## src/rtl/queue_display.sv

```systemverilog
// Multiplexed 4-digit common-anode 7-segment front end for the bank queue counter.
// Pcount/Pwait are converted to BCD once per frame by a sequential double-dabble FSM.
module queue_display #(
  parameter int unsigned N        = 3,
  parameter int unsigned WAIT_W   = 6,
  parameter int unsigned SCAN_DIV = 16
) (
  input  logic              clock,
  input  logic              reset,
  input  logic [N:0]        Pcount,
  input  logic [WAIT_W-1:0] Pwait,
  input  logic              emptyFlag,
  input  logic              fullFlag,
  output logic [6:0]        seg,
  output logic [3:0]        an,
  output logic              dp,
  output logic              busy
);

  localparam int unsigned CW    = ((N + 1) > WAIT_W) ? (N + 1) : WAIT_W;
  localparam int unsigned DIV_W = (SCAN_DIV > 2) ? $clog2(SCAN_DIV) : 1;
  localparam int unsigned CNT_W = $clog2(CW + 1);
  localparam int unsigned SH_W  = 8 + CW;

  localparam logic [6:0] SEG_BLANK = 7'h7F;
  localparam logic [6:0] SEG_DASH  = 7'h3F;

  typedef enum logic [1:0] {IDLE, CAPTURE, SHIFT, COMMIT} state_t;

  state_t            state, state_nxt;
  logic [DIV_W-1:0]  div;
  logic [1:0]        idx;
  logic              div_wrap, frame_start;
  logic [DIV_W-1:0]  div_nxt;
  logic [1:0]        idx_nxt;

  logic [CNT_W-1:0]  cnt;
  logic [CW-1:0]     bin_c, bin_w;
  logic [7:0]        bcd_c, bcd_w;
  logic              cap_empty, cap_full;
  logic [SH_W-1:0]   sh_c, sh_w;

  logic [7:0]        disp_c, disp_w;
  logic              disp_empty, disp_full, disp_valid;
  logic              dp_hold;
  logic [6:0]        seg_sel;
  logic              dp_sel;

  function automatic logic [7:0] dabble_adj(input logic [7:0] b);
    logic [3:0] lo;
    logic [3:0] hi;
    lo = b[3:0];
    hi = b[7:4];
    if (lo >= 4'd5) lo = lo + 4'd3;
    if (hi >= 4'd5) hi = hi + 4'd3;
    return {hi, lo};
  endfunction

  function automatic logic [6:0] enc(input logic [3:0] d);
    case (d)
      4'd0:    return 7'h40;
      4'd1:    return 7'h79;
      4'd2:    return 7'h24;
      4'd3:    return 7'h30;
      4'd4:    return 7'h19;
      4'd5:    return 7'h12;
      4'd6:    return 7'h02;
      4'd7:    return 7'h78;
      4'd8:    return 7'h00;
      4'd9:    return 7'h10;
      default: return SEG_BLANK;
    endcase
  endfunction

  // Scan timing: digit period counter and digit index
  always_comb begin
    div_wrap    = (div == DIV_W'(SCAN_DIV - 1));
    div_nxt     = div_wrap ? '0 : div + DIV_W'(1);
    idx_nxt     = div_wrap ? idx + 2'd1 : idx;
    frame_start = div_wrap && (idx == 2'd3);
  end

  always_ff @(posedge clock or negedge reset) begin
    if (!reset) begin
      div <= '0;
      idx <= '0;
    end else begin
      div <= div_nxt;
      idx <= idx_nxt;
    end
  end

  // Conversion FSM
  always_ff @(posedge clock or negedge reset) begin
    if (!reset) state <= IDLE;
    else        state <= state_nxt;
  end

  always_comb begin
    state_nxt = state;
    case (state)
      IDLE:    if (frame_start) state_nxt = CAPTURE;
      CAPTURE: state_nxt = SHIFT;
      SHIFT:   if (cnt == CNT_W'(CW - 1)) state_nxt = COMMIT;
      COMMIT:  state_nxt = IDLE;
      default: state_nxt = IDLE;
    endcase
  end

  // One double-dabble step for each converter: adjust nibbles, then shift {bcd,bin} left
  always_comb begin
    sh_c = {dabble_adj(bcd_c), bin_c} << 1;
    sh_w = {dabble_adj(bcd_w), bin_w} << 1;
  end

  always_ff @(posedge clock or negedge reset) begin
    if (!reset) begin
      cnt        <= '0;
      bin_c      <= '0;
      bin_w      <= '0;
      bcd_c      <= '0;
      bcd_w      <= '0;
      cap_empty  <= 1'b0;
      cap_full   <= 1'b0;
      disp_c     <= '0;
      disp_w     <= '0;
      disp_empty <= 1'b0;
      disp_full  <= 1'b0;
      disp_valid <= 1'b0;
    end else begin
      case (state)
        CAPTURE: begin
          bin_c     <= CW'(Pcount);
          bin_w     <= CW'(Pwait);
          cap_empty <= emptyFlag;
          cap_full  <= fullFlag;
          bcd_c     <= '0;
          bcd_w     <= '0;
          cnt       <= '0;
        end
        SHIFT: begin
          bcd_c <= sh_c[SH_W-1:CW];
          bin_c <= sh_c[CW-1:0];
          bcd_w <= sh_w[SH_W-1:CW];
          bin_w <= sh_w[CW-1:0];
          cnt   <= cnt + CNT_W'(1);
        end
        COMMIT: begin
          disp_c     <= bcd_c;
          disp_w     <= bcd_w;
          disp_empty <= cap_empty;
          disp_full  <= cap_full;
          disp_valid <= 1'b1;
        end
        default: ;
      endcase
    end
  end

  // Segment pattern for the digit period about to start
  always_comb begin
    seg_sel = SEG_BLANK;
    dp_sel  = 1'b1;
    if (disp_valid) begin
      case (idx_nxt)
        2'd3:    seg_sel = (disp_c[7:4] == 4'd0) ? SEG_BLANK : enc(disp_c[7:4]);
        2'd2:    seg_sel = enc(disp_c[3:0]);
        2'd1:    seg_sel = disp_empty ? SEG_DASH :
                           ((disp_w[7:4] == 4'd0) ? SEG_BLANK : enc(disp_w[7:4]));
        default: seg_sel = disp_empty ? SEG_DASH : enc(disp_w[3:0]);
      endcase
      dp_sel = ~(disp_full && (idx_nxt == 2'd3));
    end
  end

  // Segments/dp latched once per digit period; anodes dark in its first cycle
  always_ff @(posedge clock or negedge reset) begin
    if (!reset) begin
      seg     <= SEG_BLANK;
      an      <= 4'hF;
      dp      <= 1'b1;
      dp_hold <= 1'b1;
      busy    <= 1'b0;
    end else begin
      busy <= (state_nxt != IDLE);
      if (div_wrap) begin
        an      <= 4'hF;
        seg     <= seg_sel;
        dp      <= 1'b1;
        dp_hold <= dp_sel;
      end else begin
        an <= ~(4'b0001 << idx);
        dp <= dp_hold;
      end
    end
  end

endmodule

```

## config.mk

```make
export PLATFORM = asap7
export DESIGN_NAME = queue_display
export DESIGN_NICKNAME = d
export VERILOG_FILES = /design/src/rtl/queue_display.sv
export SDC_FILE = /design/constraint.sdc
export NUM_CORES = 1
export LEC_CHECK = 0
export ABC_AREA = 1
export CAP_MARGIN = 25
export CORE_ASPECT_RATIO = 2
export CORE_MARGIN = 1
export CORE_UTILIZATION = 35
export CORNER = BC
export CTS_BUF_LIST = BUFx4_ASAP7_75t_R
export DETAILED_ROUTE_END_ITERATION = 8
export DONT_BUFFER_PORTS = 1
export GPL_TIMING_DRIVEN = 0
export HOLD_SLACK_MARGIN = 6.0
export MAX_ROUTING_LAYER = M5
export PLACE_DENSITY = 0.6
export SLEW_MARGIN = 20
export SYNTH_ARGS = -nofsm -noshare
export SYNTH_HDL_FRONTEND = slang
export SYNTH_SLANG_ARGS = --single-unit
```

## constraint.sdc

```tcl
# times in ps, capacitances in fF
create_clock -name clock -period 265 [get_ports clock]
set_clock_uncertainty 5 [all_clocks]
set_input_delay 53 -clock clock [delete_from_list [all_inputs] [get_ports clock]]
set_output_delay 53 -clock clock [all_outputs]
set_load 2 [all_outputs]
```

==> results of run 1 <==
[flip-flops by register name, summed over array words and instances (netlist names), 3 cells and up]
register,cells
bcd_c,8
bcd_w,8
disp_c,8
disp_w,8
seg,7
bin_c,6
bin_w,6
an,4
div,4
cnt,3
[metrics by stage]
stage	util, %	area, sq um	instances
detailed placement	39.67	68.64	656
global placement	39.67	68.64	656
global route	41.09	71.09	684
CTS	41.09	71.09	684
floorplan	-	64.62	518
finish	41.09	71.09	684
[layer usage]
metal  wire [um]  vias up  global-route usage, %
M1             -     1558                      -
M2           385     2109                  11.86
M3           546      122                  12.08
M4            52       18                  1.384
M5            22        0                  1.673
M6             0        0                      -
M7             0        -                      -
[placed cells by master, fill, tap and decap left out, types with 22 or more instances in the layout]
cell type	count
DFFASRHQNx1	74
BUFx2	26
NAND2x1	40
AO21x1	53
AO22x1	22
AND2x2	24
INVx1	80
NOR2x1	38
TIEHIx1	74
[final timing paths]
kind,endpoint,slack [ps],depth (start not counted)
max,seg[5],38,7
min,seg[2],10,1
max reg2reg,seg[5],38,7
min reg2reg,dp,29,1
max in group asynchronous,an[0],164,1
min in group clock,bin_c[2],11,2
[power by group through the flow]
stage	combinational [mW]	sequential [mW]	clock (mW)
global placement	0.00914	0.260	0
CTS	0.0228	0.253	0.257
detailed placement	0.00914	0.260	0
floorplan	0.00914	0.260	0
finish	0.0228	0.253	0.252
global route	0.0249	0.252	0.268
[layout make-up]
class	count	area (sq um)
Sequential cell	74	28.05
Clock buffer	10	1.021
Fill cell	850	101.9
Tie cell	74	3.237
Buffer	15	1.108
Tap cell	138	4.024
Clock inverter	5	0.3791
Inverter	82	3.616
Timing Repair Buffer	13	1.050
Multi-Input combinational cell	273	28.61
[repair_timing]
item,in CTS,in global routing
endpoints found under the setup margin,0,0
hold buffers,13,0
endpoints found under the hold margin,86,0
[kinds of logic (layout without fill, tap and decap cells)]
family / count (synthesis) / count (layout) / share of synthesized area [%]
AOI/OAI and AO/OA: 137 / 137 / 24.04
xor gates and xnor gates: 11 / 11 / 2.872
buffers and inverters: 97 / 125 / 7.690
DFF: 74 / 74 / 45.67
other: 1 / 74 / 0.07121
and+or+nand+nor: 125 / 125 / 19.65
[worst register-to-register path, delay by kind of cell, from the launching register on]
kind | cells | stage delay (ps)
AOI/OAI and AO/OA | 2 | 28
DFF | 1 | 59
xor gates and xnor gates | 1 | 43
and+or+nand+nor | 4 | 77
==> run summary, run 1 <==
Worst-margin pin slew: 172.0 ps
Critical path cell sequence: NOR2x2 -> NAND3x2 -> XOR2x2 -> NAND2x1 -> AO21x1 -> AND2x2 -> AOI21x1
Max stage delay on crit path: 59 ps
Layout cell share with drive strength beyond 1: 19.05%
Setup crit end kind: flop
Total GRT Usage: 7.258%
# IOs: 27
Largest area contributor in the netlist: DFFASRHQNx1
Final nets: 556
Reg power frac: 47.9%
Setup TNS Final: 0 ps
Clock Latency Late Sink: 47 ps
Residual DRC count: 0
CTS buffer count: 9
CP bufs+invs: 0
Deepest clock path buffer count: 2
Synthesized instance count: 445
Most common cell in the netlist: INVx1
Fin crit share: 85.53%
Min cycle time layout: 226.7 ps
WL/cell: 1.472 um
WHS: 10.22 ps
Synth warnings: 1
Die area: 235.7 sq um
Asr flop ratio synth: 100.0%
IO Port Bufs: 0
Worst setup path startpoint: div[0]
Startpoint types: flop
CTS tree: done
Largest net degree at the start of global routing: 75
RSZ-0062 raised after global routing: false
CTS sink count: 74
Final setup vio count: 0
Hold Crit Class: primary input to async pin
Max-slew violations: 0
Synth top cells by count: INVx1 (80), DFFASRHQNx1 (74), AO21x1 (53)
P&R area growth vs syn: 15.74%
Largest cells by area after synthesis: DFFASRHQNx1 (46%), AO21x1 (7.5%), INVx1 (5.7%)
Worst path required time: 292 ps
Routed vias: 3807
Core ar.: 173.0 sq um
Reg2reg start: div[0]
Library cells used by synthesis: 29
Seq cells post-synth: 74
Yosys top cell area share: 45.67%
Switch share: 32.41%
Initial drt markers: 60
Crit Path Max Fanout: 9
Peak Freq: 4412 MHz
H-tree lvl count: 3
# rows: 69
Clk pwr share: 47.8%
Slew Limit Headroom: 46.24%
Initial Utilization: 35.50%
Vias in the first global route: 3670
Sw power: 0.1711 mW
Max-cap violations: 0
Seq/Total Area, Yosys: 45.67%
Clock transition at path regs: 18 ps
Max VDD drop: 2802 uV
Final Hold Vio Count: 0
DRT Pass-1 Iters: 3
Vias per cell: 5.566
CP delay by family, top: simple AND/OR/NAND/NOR gates
Post-Syn Area: 61.43 sq um
Root buffer cell: BUFx4
Gate power share: 4.3%
# diodes: 0
Mean Syn Cell Area: 0.1380 sq um
First-pass GRT wire length: 1695 um
Setup Buffers After CTS: 0
PnR Total Power: 0.5277 mW
Die extent in x: 11.37 um
Detailed placer's ending HPWL: 774.4 um
Die Ht: 20.73 um
Main synth FF type: DFFASRHQNx1
Crit path kind: flop to flop
Drt total wl: 1007 um
Gr ovfl total: 0
DP Worst Slack: 42.35 ps
Internal: 0.3566 mW
P per Cell Area: 7423 nW/um^2
Leak: 35.90 nW
Routability cong.: 0.5591
Crit-path slowest cell: DFFASRHQNx1
Status: finished, final reports clean
Post-DRT Antenna Nets: 0
Worst Path Arrival: 254 ps
Worst setup margin: 38.34 ps
(Power assumes the default switching activity.)
==> run 2, diff against run 1 <==
--- a/config.mk
+++ b/config.mk
@@ -6,6 +6,7 @@
 export NUM_CORES = 1
 export LEC_CHECK = 0
 export ABC_AREA = 1
+export BUFFER_PORTS_ARGS = -buffer_cell BUFx2_ASAP7_75t_R
 export CAP_MARGIN = 25
 export CORE_ASPECT_RATIO = 2
 export CORE_MARGIN = 1
@@ -13,11 +14,10 @@
 export CORNER = BC
 export CTS_BUF_LIST = BUFx4_ASAP7_75t_R
 export DETAILED_ROUTE_END_ITERATION = 8
-export DONT_BUFFER_PORTS = 1
 export GPL_TIMING_DRIVEN = 0
 export HOLD_SLACK_MARGIN = 6.0
 export MAX_ROUTING_LAYER = M5
-export PLACE_DENSITY = 0.6
+export PLACE_DENSITY = 0.62
 export SLEW_MARGIN = 20
 export SYNTH_ARGS = -nofsm -noshare
 export SYNTH_HDL_FRONTEND = slang
==> run 2 against run 1 <==
Against the previous run:
- final area increased by 2.2%
- via count increased by 1.4%
- critical endpoint unchanged
- sequential share of layout area decreased by 0.84 points
==> run summary, run 2 (synthesis gave the netlist of run 1 again) <==
Initial drt markers: 51 (-15%)
Gate power share: 4.9% (+0.6 points)
Internal: 0.3547 mW (-0.54%)
Die area: 235.7 sq um (unchanged)
PnR Total Power: 0.5362 mW (+1.6%)
Clk pwr share: 48.0% (+0.2 points)
Crit Path Max Fanout: 9 (unchanged)
Hold-fix buffers, CTS: 0 (-13)
Reg2Reg Depth: 7 (unchanged)
# diodes: 0 (unchanged)
Register area: 28.05 sq um (unchanged)
H-tree lvl count: 3 (unchanged)
# rows: 69 (unchanged)
Gr ovfl total: 0 (unchanged)
Total GRT Usage: 7.287% (+0.029 points)
IO Port Bufs: 26 (+26)
Final nets: 571 (+2.7%)
Commonest non-fill, non-tap cells in the layout: INVx1 (80), DFFASRHQNx1 (74), TIEHIx1 (74)
RSZ-0062 raised after global routing: false
Detailed placer's ending HPWL: 805.1 um (+4.0%)
Deepest clock path buffer count: 2 (unchanged)
# resized after CTS: 0
Largest net degree at the start of global routing: 30 (-60%)
Routed vias: 3862 (+1.4%)
Die Ht: 20.73 um (unchanged)
Startpoint types: flop
Root buffer cell: BUFx4
Initial Utilization: 35.50% (unchanged)
Routability cong.: 0.5676 (+1.5%)
First-pass GRT wire length: 1698 um (+0.18%)
Drt total wl: 1004 um (-0.30%)
Fillers: 879 (+3.4%)
Status: finished, final reports clean
Min cycle time layout: 226.6 ps (-0.02730 ps)
Worst-margin pin slew: 92.86 ps (-79.17 ps)
Peak Freq: 4412 MHz (about the same)
Layout cell share with drive strength beyond 1: 21.35% (+2.3 points)
Core ar.: 173.0 sq um (unchanged)
Setup TNS Final: 0 ps (unchanged)
Die extent in x: 11.37 um (unchanged)
CTS buffer count: 9 (unchanged)
Routed M4 length: 48 um (-7.7%)
Most common cell after layout, fill and taps aside: INVx1
Max-slew violations: 0 (unchanged)
Residual DRC count: 0 (unchanged)
Switch share: 33.84% (+1.4 points)
Worst Path Arrival: 256 ps (+2 ps)
Multi-input gate area: 28.61 sq um (unchanged)
DRT Pass-1 Iters: 3 (unchanged)
Crit path kind: flop to flop
R2R setup slack: 38 ps (about the same)
Post-DRT Antenna Nets: 0 (unchanged)
WL/cell: 1.434 um (-2.6%)
P&R area growth vs syn: 18.25%
Leak: 37.77 nW (+5.2%)
Sw power: 0.1814 mW (+6.1%)
WL M3: 553 um (+1.3%)
Setup crit end kind: flop
Wire length on M2: 385 um (unchanged)
Clock transition at path regs: 19 ps (about the same)
CTS sink count: 74 (unchanged)
Slew Limit Headroom: 70.98% (+25 points)
Vias per cell: 5.517 (-0.87%)
FF-to-FF End: seg[5]
Final Hold Vio Count: 0 (unchanged)
Hold Crit Class: primary input to async pin
Reg power frac: 47.1% (-0.8 points)
Final Util: 41.98% (+0.89 points)
Final setup vio count: 0 (unchanged)
Vias in the first global route: 3682 (+0.33%)
Fin crit share: 85.52% (about the same)
Setup Buffers After CTS: 0 (unchanged)
P per Cell Area: 7382 nW/um^2 (-0.56%)
Clock Latency Late Sink: 48 ps (about the same)
# IOs: 27 (unchanged)
Worst path required time: 294 ps (+2 ps)
Max-cap violations: 0 (unchanged)
CTS tree: done
Max VDD drop: 2504 uV (-11%)
Reg2reg start: div[0]
==> run 2: cell types whose count changed in the layout (fill, tap and decap cells not counted), sizes merged <==
cell / change
BUF: +14
INV: +2
==> run 2: area by class of cell <==
class                      instances  share of cell area [%]
tap                              138                   5.540
sequential                        74                   38.62
timing repair buffer              28                   3.493
buffer                            15                   1.525
inverter                          82                   4.978
clock inverter                     7                  0.7427
tie                               74                   4.456
clock buffer                       9                   1.265
multi-input combinational        273                   39.38
==> run 2: critical path, stage by stage (launching register included) <==
cell and delay, ps:
DFFASRHQNx1 59, NOR2x2 17, NAND3x2 23, XOR2x2 42, NAND2x1 19, AO21x1 20, AND2x2 16, AOI21x1 7
==> run 2: worst max-delay path by stage <==
stage,start,endpoint,cells past startpoint
global route,div[0],seg[5],7
CTS,div[0],seg[5],7
global placement,div[0],seg[5],7
floorplan,div[0],seg[5],7
finish,div[0],seg[5],7
detailed placement,div[0],seg[5],7
==> run 2: layer usage <==
metal,GRT usage (%),share of wire (%),vias up
M1,-,-,1589
M2,11.89,38,2166
M3,12.05,55,89
M4,1.682,4.8,18
M5,1.502,1.7,0
M6,-,0,0
M7,-,0,-
==> run 2: power by group through the flow <==
stage	Sequential, mW	Combinational, mW	Clock (mW)
after global routing	0.252	0.0286	0.275
after global placement	0.260	0.0221	0
after floorplan	0.260	0.00914	0
after CTS	0.252	0.0264	0.263
after detailed placement	0.260	0.0264	0
final	0.252	0.0265	0.257
==> run 2: through the flow <==
step                      std cells  hold WS (ps)  setup slack [ps]  instance area, sq um
after floorplan                 518         22.21             55.85                 64.62
after global placement          682         30.31             43.60                 70.54
after detailed placement        684         30.21             42.08                 71.18
after CTS                       700         9.342             37.51                 72.64
after global routing            700         7.179             31.21                 72.64
final                           700         8.200             38.37                 72.64
==> run 3, diff against run 2 <==
--- a/config.mk
+++ b/config.mk
@@ -17,7 +17,7 @@
 export GPL_TIMING_DRIVEN = 0
 export HOLD_SLACK_MARGIN = 6.0
 export MAX_ROUTING_LAYER = M5
-export PLACE_DENSITY = 0.62
+export PLACE_DENSITY = 0.64
 export SLEW_MARGIN = 20
 export SYNTH_ARGS = -nofsm -noshare
 export SYNTH_HDL_FRONTEND = slang
==> constraint.sdc (replaced) <==
# times in ps, capacitances in fF
create_clock -name clock -period 197 [get_ports clock]
set_clock_uncertainty 5 [all_clocks]
set_input_delay 39.4 -clock clock [delete_from_list [all_inputs] [get_ports clock]]
set_output_delay 39.4 -clock clock [all_outputs]
set_load 2 [all_outputs]
==> run 3 against run 2 <==
Against the previous run:
- the flow now finishes with violations (setup timing)
- flip-flop and latch count stayed put
- final area is 3.4% higher
- clock power is 35% higher
- core utilization is 1.4 points higher
- critical path type unchanged
- largest cell class unchanged
- largest power group unchanged
- highest routed layer unchanged
==> run summary, run 3 (synthesis gave the netlist of run 1 again) <==
Failing checks: setup timing
Clock transition at path regs: 19 ps (about the same)
First-pass GRT wire length: 1729 um (+1.8%)
Slew Limit Headroom: 71.79% (+0.80 points)
Setup crit end kind: flop
Drt total wl: 1042 um (+3.8%)
H-tree lvl count: 3 (unchanged)
Initial Utilization: 35.50% (unchanged)
Worst path required time: 226 ps (-68 ps)
Most common cell after layout, fill and taps aside: INVx1
Clock Latency Late Sink: 47 ps (about the same)
Inst Count DP: 684 (unchanged)
Initial drt markers: 85 (+67%)
Worst setup margin: -10.30 ps (-48.66 ps)
RSZ-0062 raised after global routing: true
Crit path kind: flop to flop
Vias in the first global route: 3804 (+3.3%)
CTS sink count: 74 (unchanged)
P per Cell Area: 9667 nW/um^2 (+31%)
CTS buffer count: 9 (unchanged)
Largest net degree at the start of global routing: 30 (unchanged)
Die area: 235.7 sq um (unchanged)
Layout cell share with drive strength beyond 1: 25.68% (+4.3 points)
Final Hold Vio Count: 0 (unchanged)
Dpl cell area: 71.24 sq um (about the same)
FF-to-FF End: seg[3]
Reg2Reg Depth: 8 (+1)
Min cycle time layout: 207.3 ps (-19.34 ps)
# diodes: 0 (unchanged)
Fin crit share: 105.2% (+20 points)
Routability cong.: 0.5719 (+0.76%)
Fillers: 863 (-1.8%)
Final instance area: 75.13 sq um (+3.4%)
Total GRT Usage: 7.356% (+0.069 points)
Gr ovfl total: 0 (unchanged)
Status: finished, violations left
Root buffer cell: BUFx4
Worst-margin pin slew: 90.29 ps (-2.569 ps)
Leak: 40.58 nW (+7.5%)
Max-cap violations: 0 (unchanged)
WL/cell: 1.435 um (about the same)
CTS tree: done
Commonest non-fill, non-tap cells in the layout: INVx1 (78), DFFASRHQNx1 (74), TIEHIx1 (74)
DP Worst Slack: -26.58 ps (-68.67 ps)
Deepest clock path buffer count: 2 (unchanged)
Post-DRT Antenna Nets: 0 (unchanged)
Hold Crit Class: primary input to async pin
Routed vias: 3987 (+3.2%)
R2R setup slack: -10 ps (-49 ps)
IO Port Bufs: 26 (unchanged)
Reg2reg start: div[1]
Final Non-Filler Cells: 726 (+3.7%)
Worst Path Arrival: 236 ps (-20 ps)
Die Ht: 20.73 um (unchanged)
Vias per cell: 5.492 (-0.46%)
Final nets: 597 (+4.6%)
Startpoint types: flop
# IOs: 27 (unchanged)
# rows: 69 (unchanged)
DRT Pass-1 Iters: 3 (unchanged)
Core ar.: 173.0 sq um (unchanged)
Peak Freq: 4824 MHz (+9.3%)
P&R area growth vs syn: 22.31%
Max-slew violations: 0 (unchanged)
Final setup vio count: 7 (+7)
Max VDD drop: 3510 uV (+40%)
Die extent in x: 11.37 um (unchanged)
Residual DRC count: 0 (unchanged)
Detailed placer's ending HPWL: 805.9 um (about the same)
Crit Path Max Fanout: 7 (-2)
## run 3: power by group
| part | switching [mW] | internal [mW] | total [mW] |
|---|---|---|---|
| combinational | 0.0278 | 0.0136 | 0.0414 |
| clock | 0.216 | 0.129 | 0.346 |
| sequential | 0 | 0.339 | 0.339 |
| total | 0.244 | 0.482 | 0.726 |
## run 3: per-stage QoR
step | utilization, % | hold slack (ps) | power [mW] | TNS (ps)
2_1_floorplan | - | 8.608 | 0.3624 | -38.63
3_3_place_gp | 40.80 | 30.38 | 0.3799 | -123.0
3_5_place_dp | 41.17 | 30.29 | 0.3856 | -132.2
4_1_cts | 43.04 | 7.883 | 0.7325 | -34.71
5_1_grt | 43.42 | 6.434 | 0.7518 | -102.0
6_report | 43.42 | 6.458 | 0.7263 | -48.62
## run 3: area by class of cell
cell class | count | area (sq um) | share of cell area, %
Multi-Input combinational cell | 273 | 28.91 | 38.48
Timing Repair Buffer | 54 | 4.680 | 6.229
Tap cell | 138 | 4.024 | 5.356
Clock inverter | 7 | 0.5540 | 0.7374
Buffer | 15 | 1.108 | 1.475
Clock buffer | 9 | 0.9185 | 1.223
Tie cell | 74 | 3.237 | 4.308
Sequential cell | 74 | 28.05 | 37.34
Inverter | 82 | 3.645 | 4.852
## run 3: worst max-delay path by stage
| stage | from | end | slack, ps | depth (start not counted) |
|---|---|---|---|---|
| global route | div[1] | seg[3] | -18 | 8 |
| detailed placement | div[0] | seg[3] | -27 | 8 |
| floorplan | div[0] | seg[5] | -11 | 7 |
| global placement | div[0] | seg[3] | -26 | 8 |
| CTS | div[1] | seg[3] | -10 | 8 |
| finish | div[1] | seg[3] | -10 | 8 |
## run 3: worst max-delay path, stage by stage (launching register included)
cell         delay (ps)
DFFASRHQNx1          52
NOR2x2               14
NAND3x2              23
XOR2x2               35
NOR2x2               18
AOI21x1              14
NAND2x1              14
OAI21x1               8
NAND2x1               8
## run 3: what timing repair did
action | CTS | global route
setup endpoints to repair | 7 | 7
pin swaps | 9 | 10
setup buffers | 9 | 4
hold buffers | 13 | 0
hold endpoints to repair | 30 | 0
gates resized for setup | 2 | 2
## run 3: layer usage
metal | vias up | wire length, um | track usage (%)
M1 | 1640 | - | -
M2 | 2198 | 392 | 11.80
M3 | 133 | 573 | 12.57
M4 | 16 | 57 | 1.402
M5 | 0 | 18 | 1.485
M6 | 0 | 0 | -
M7 | - | 0 | -
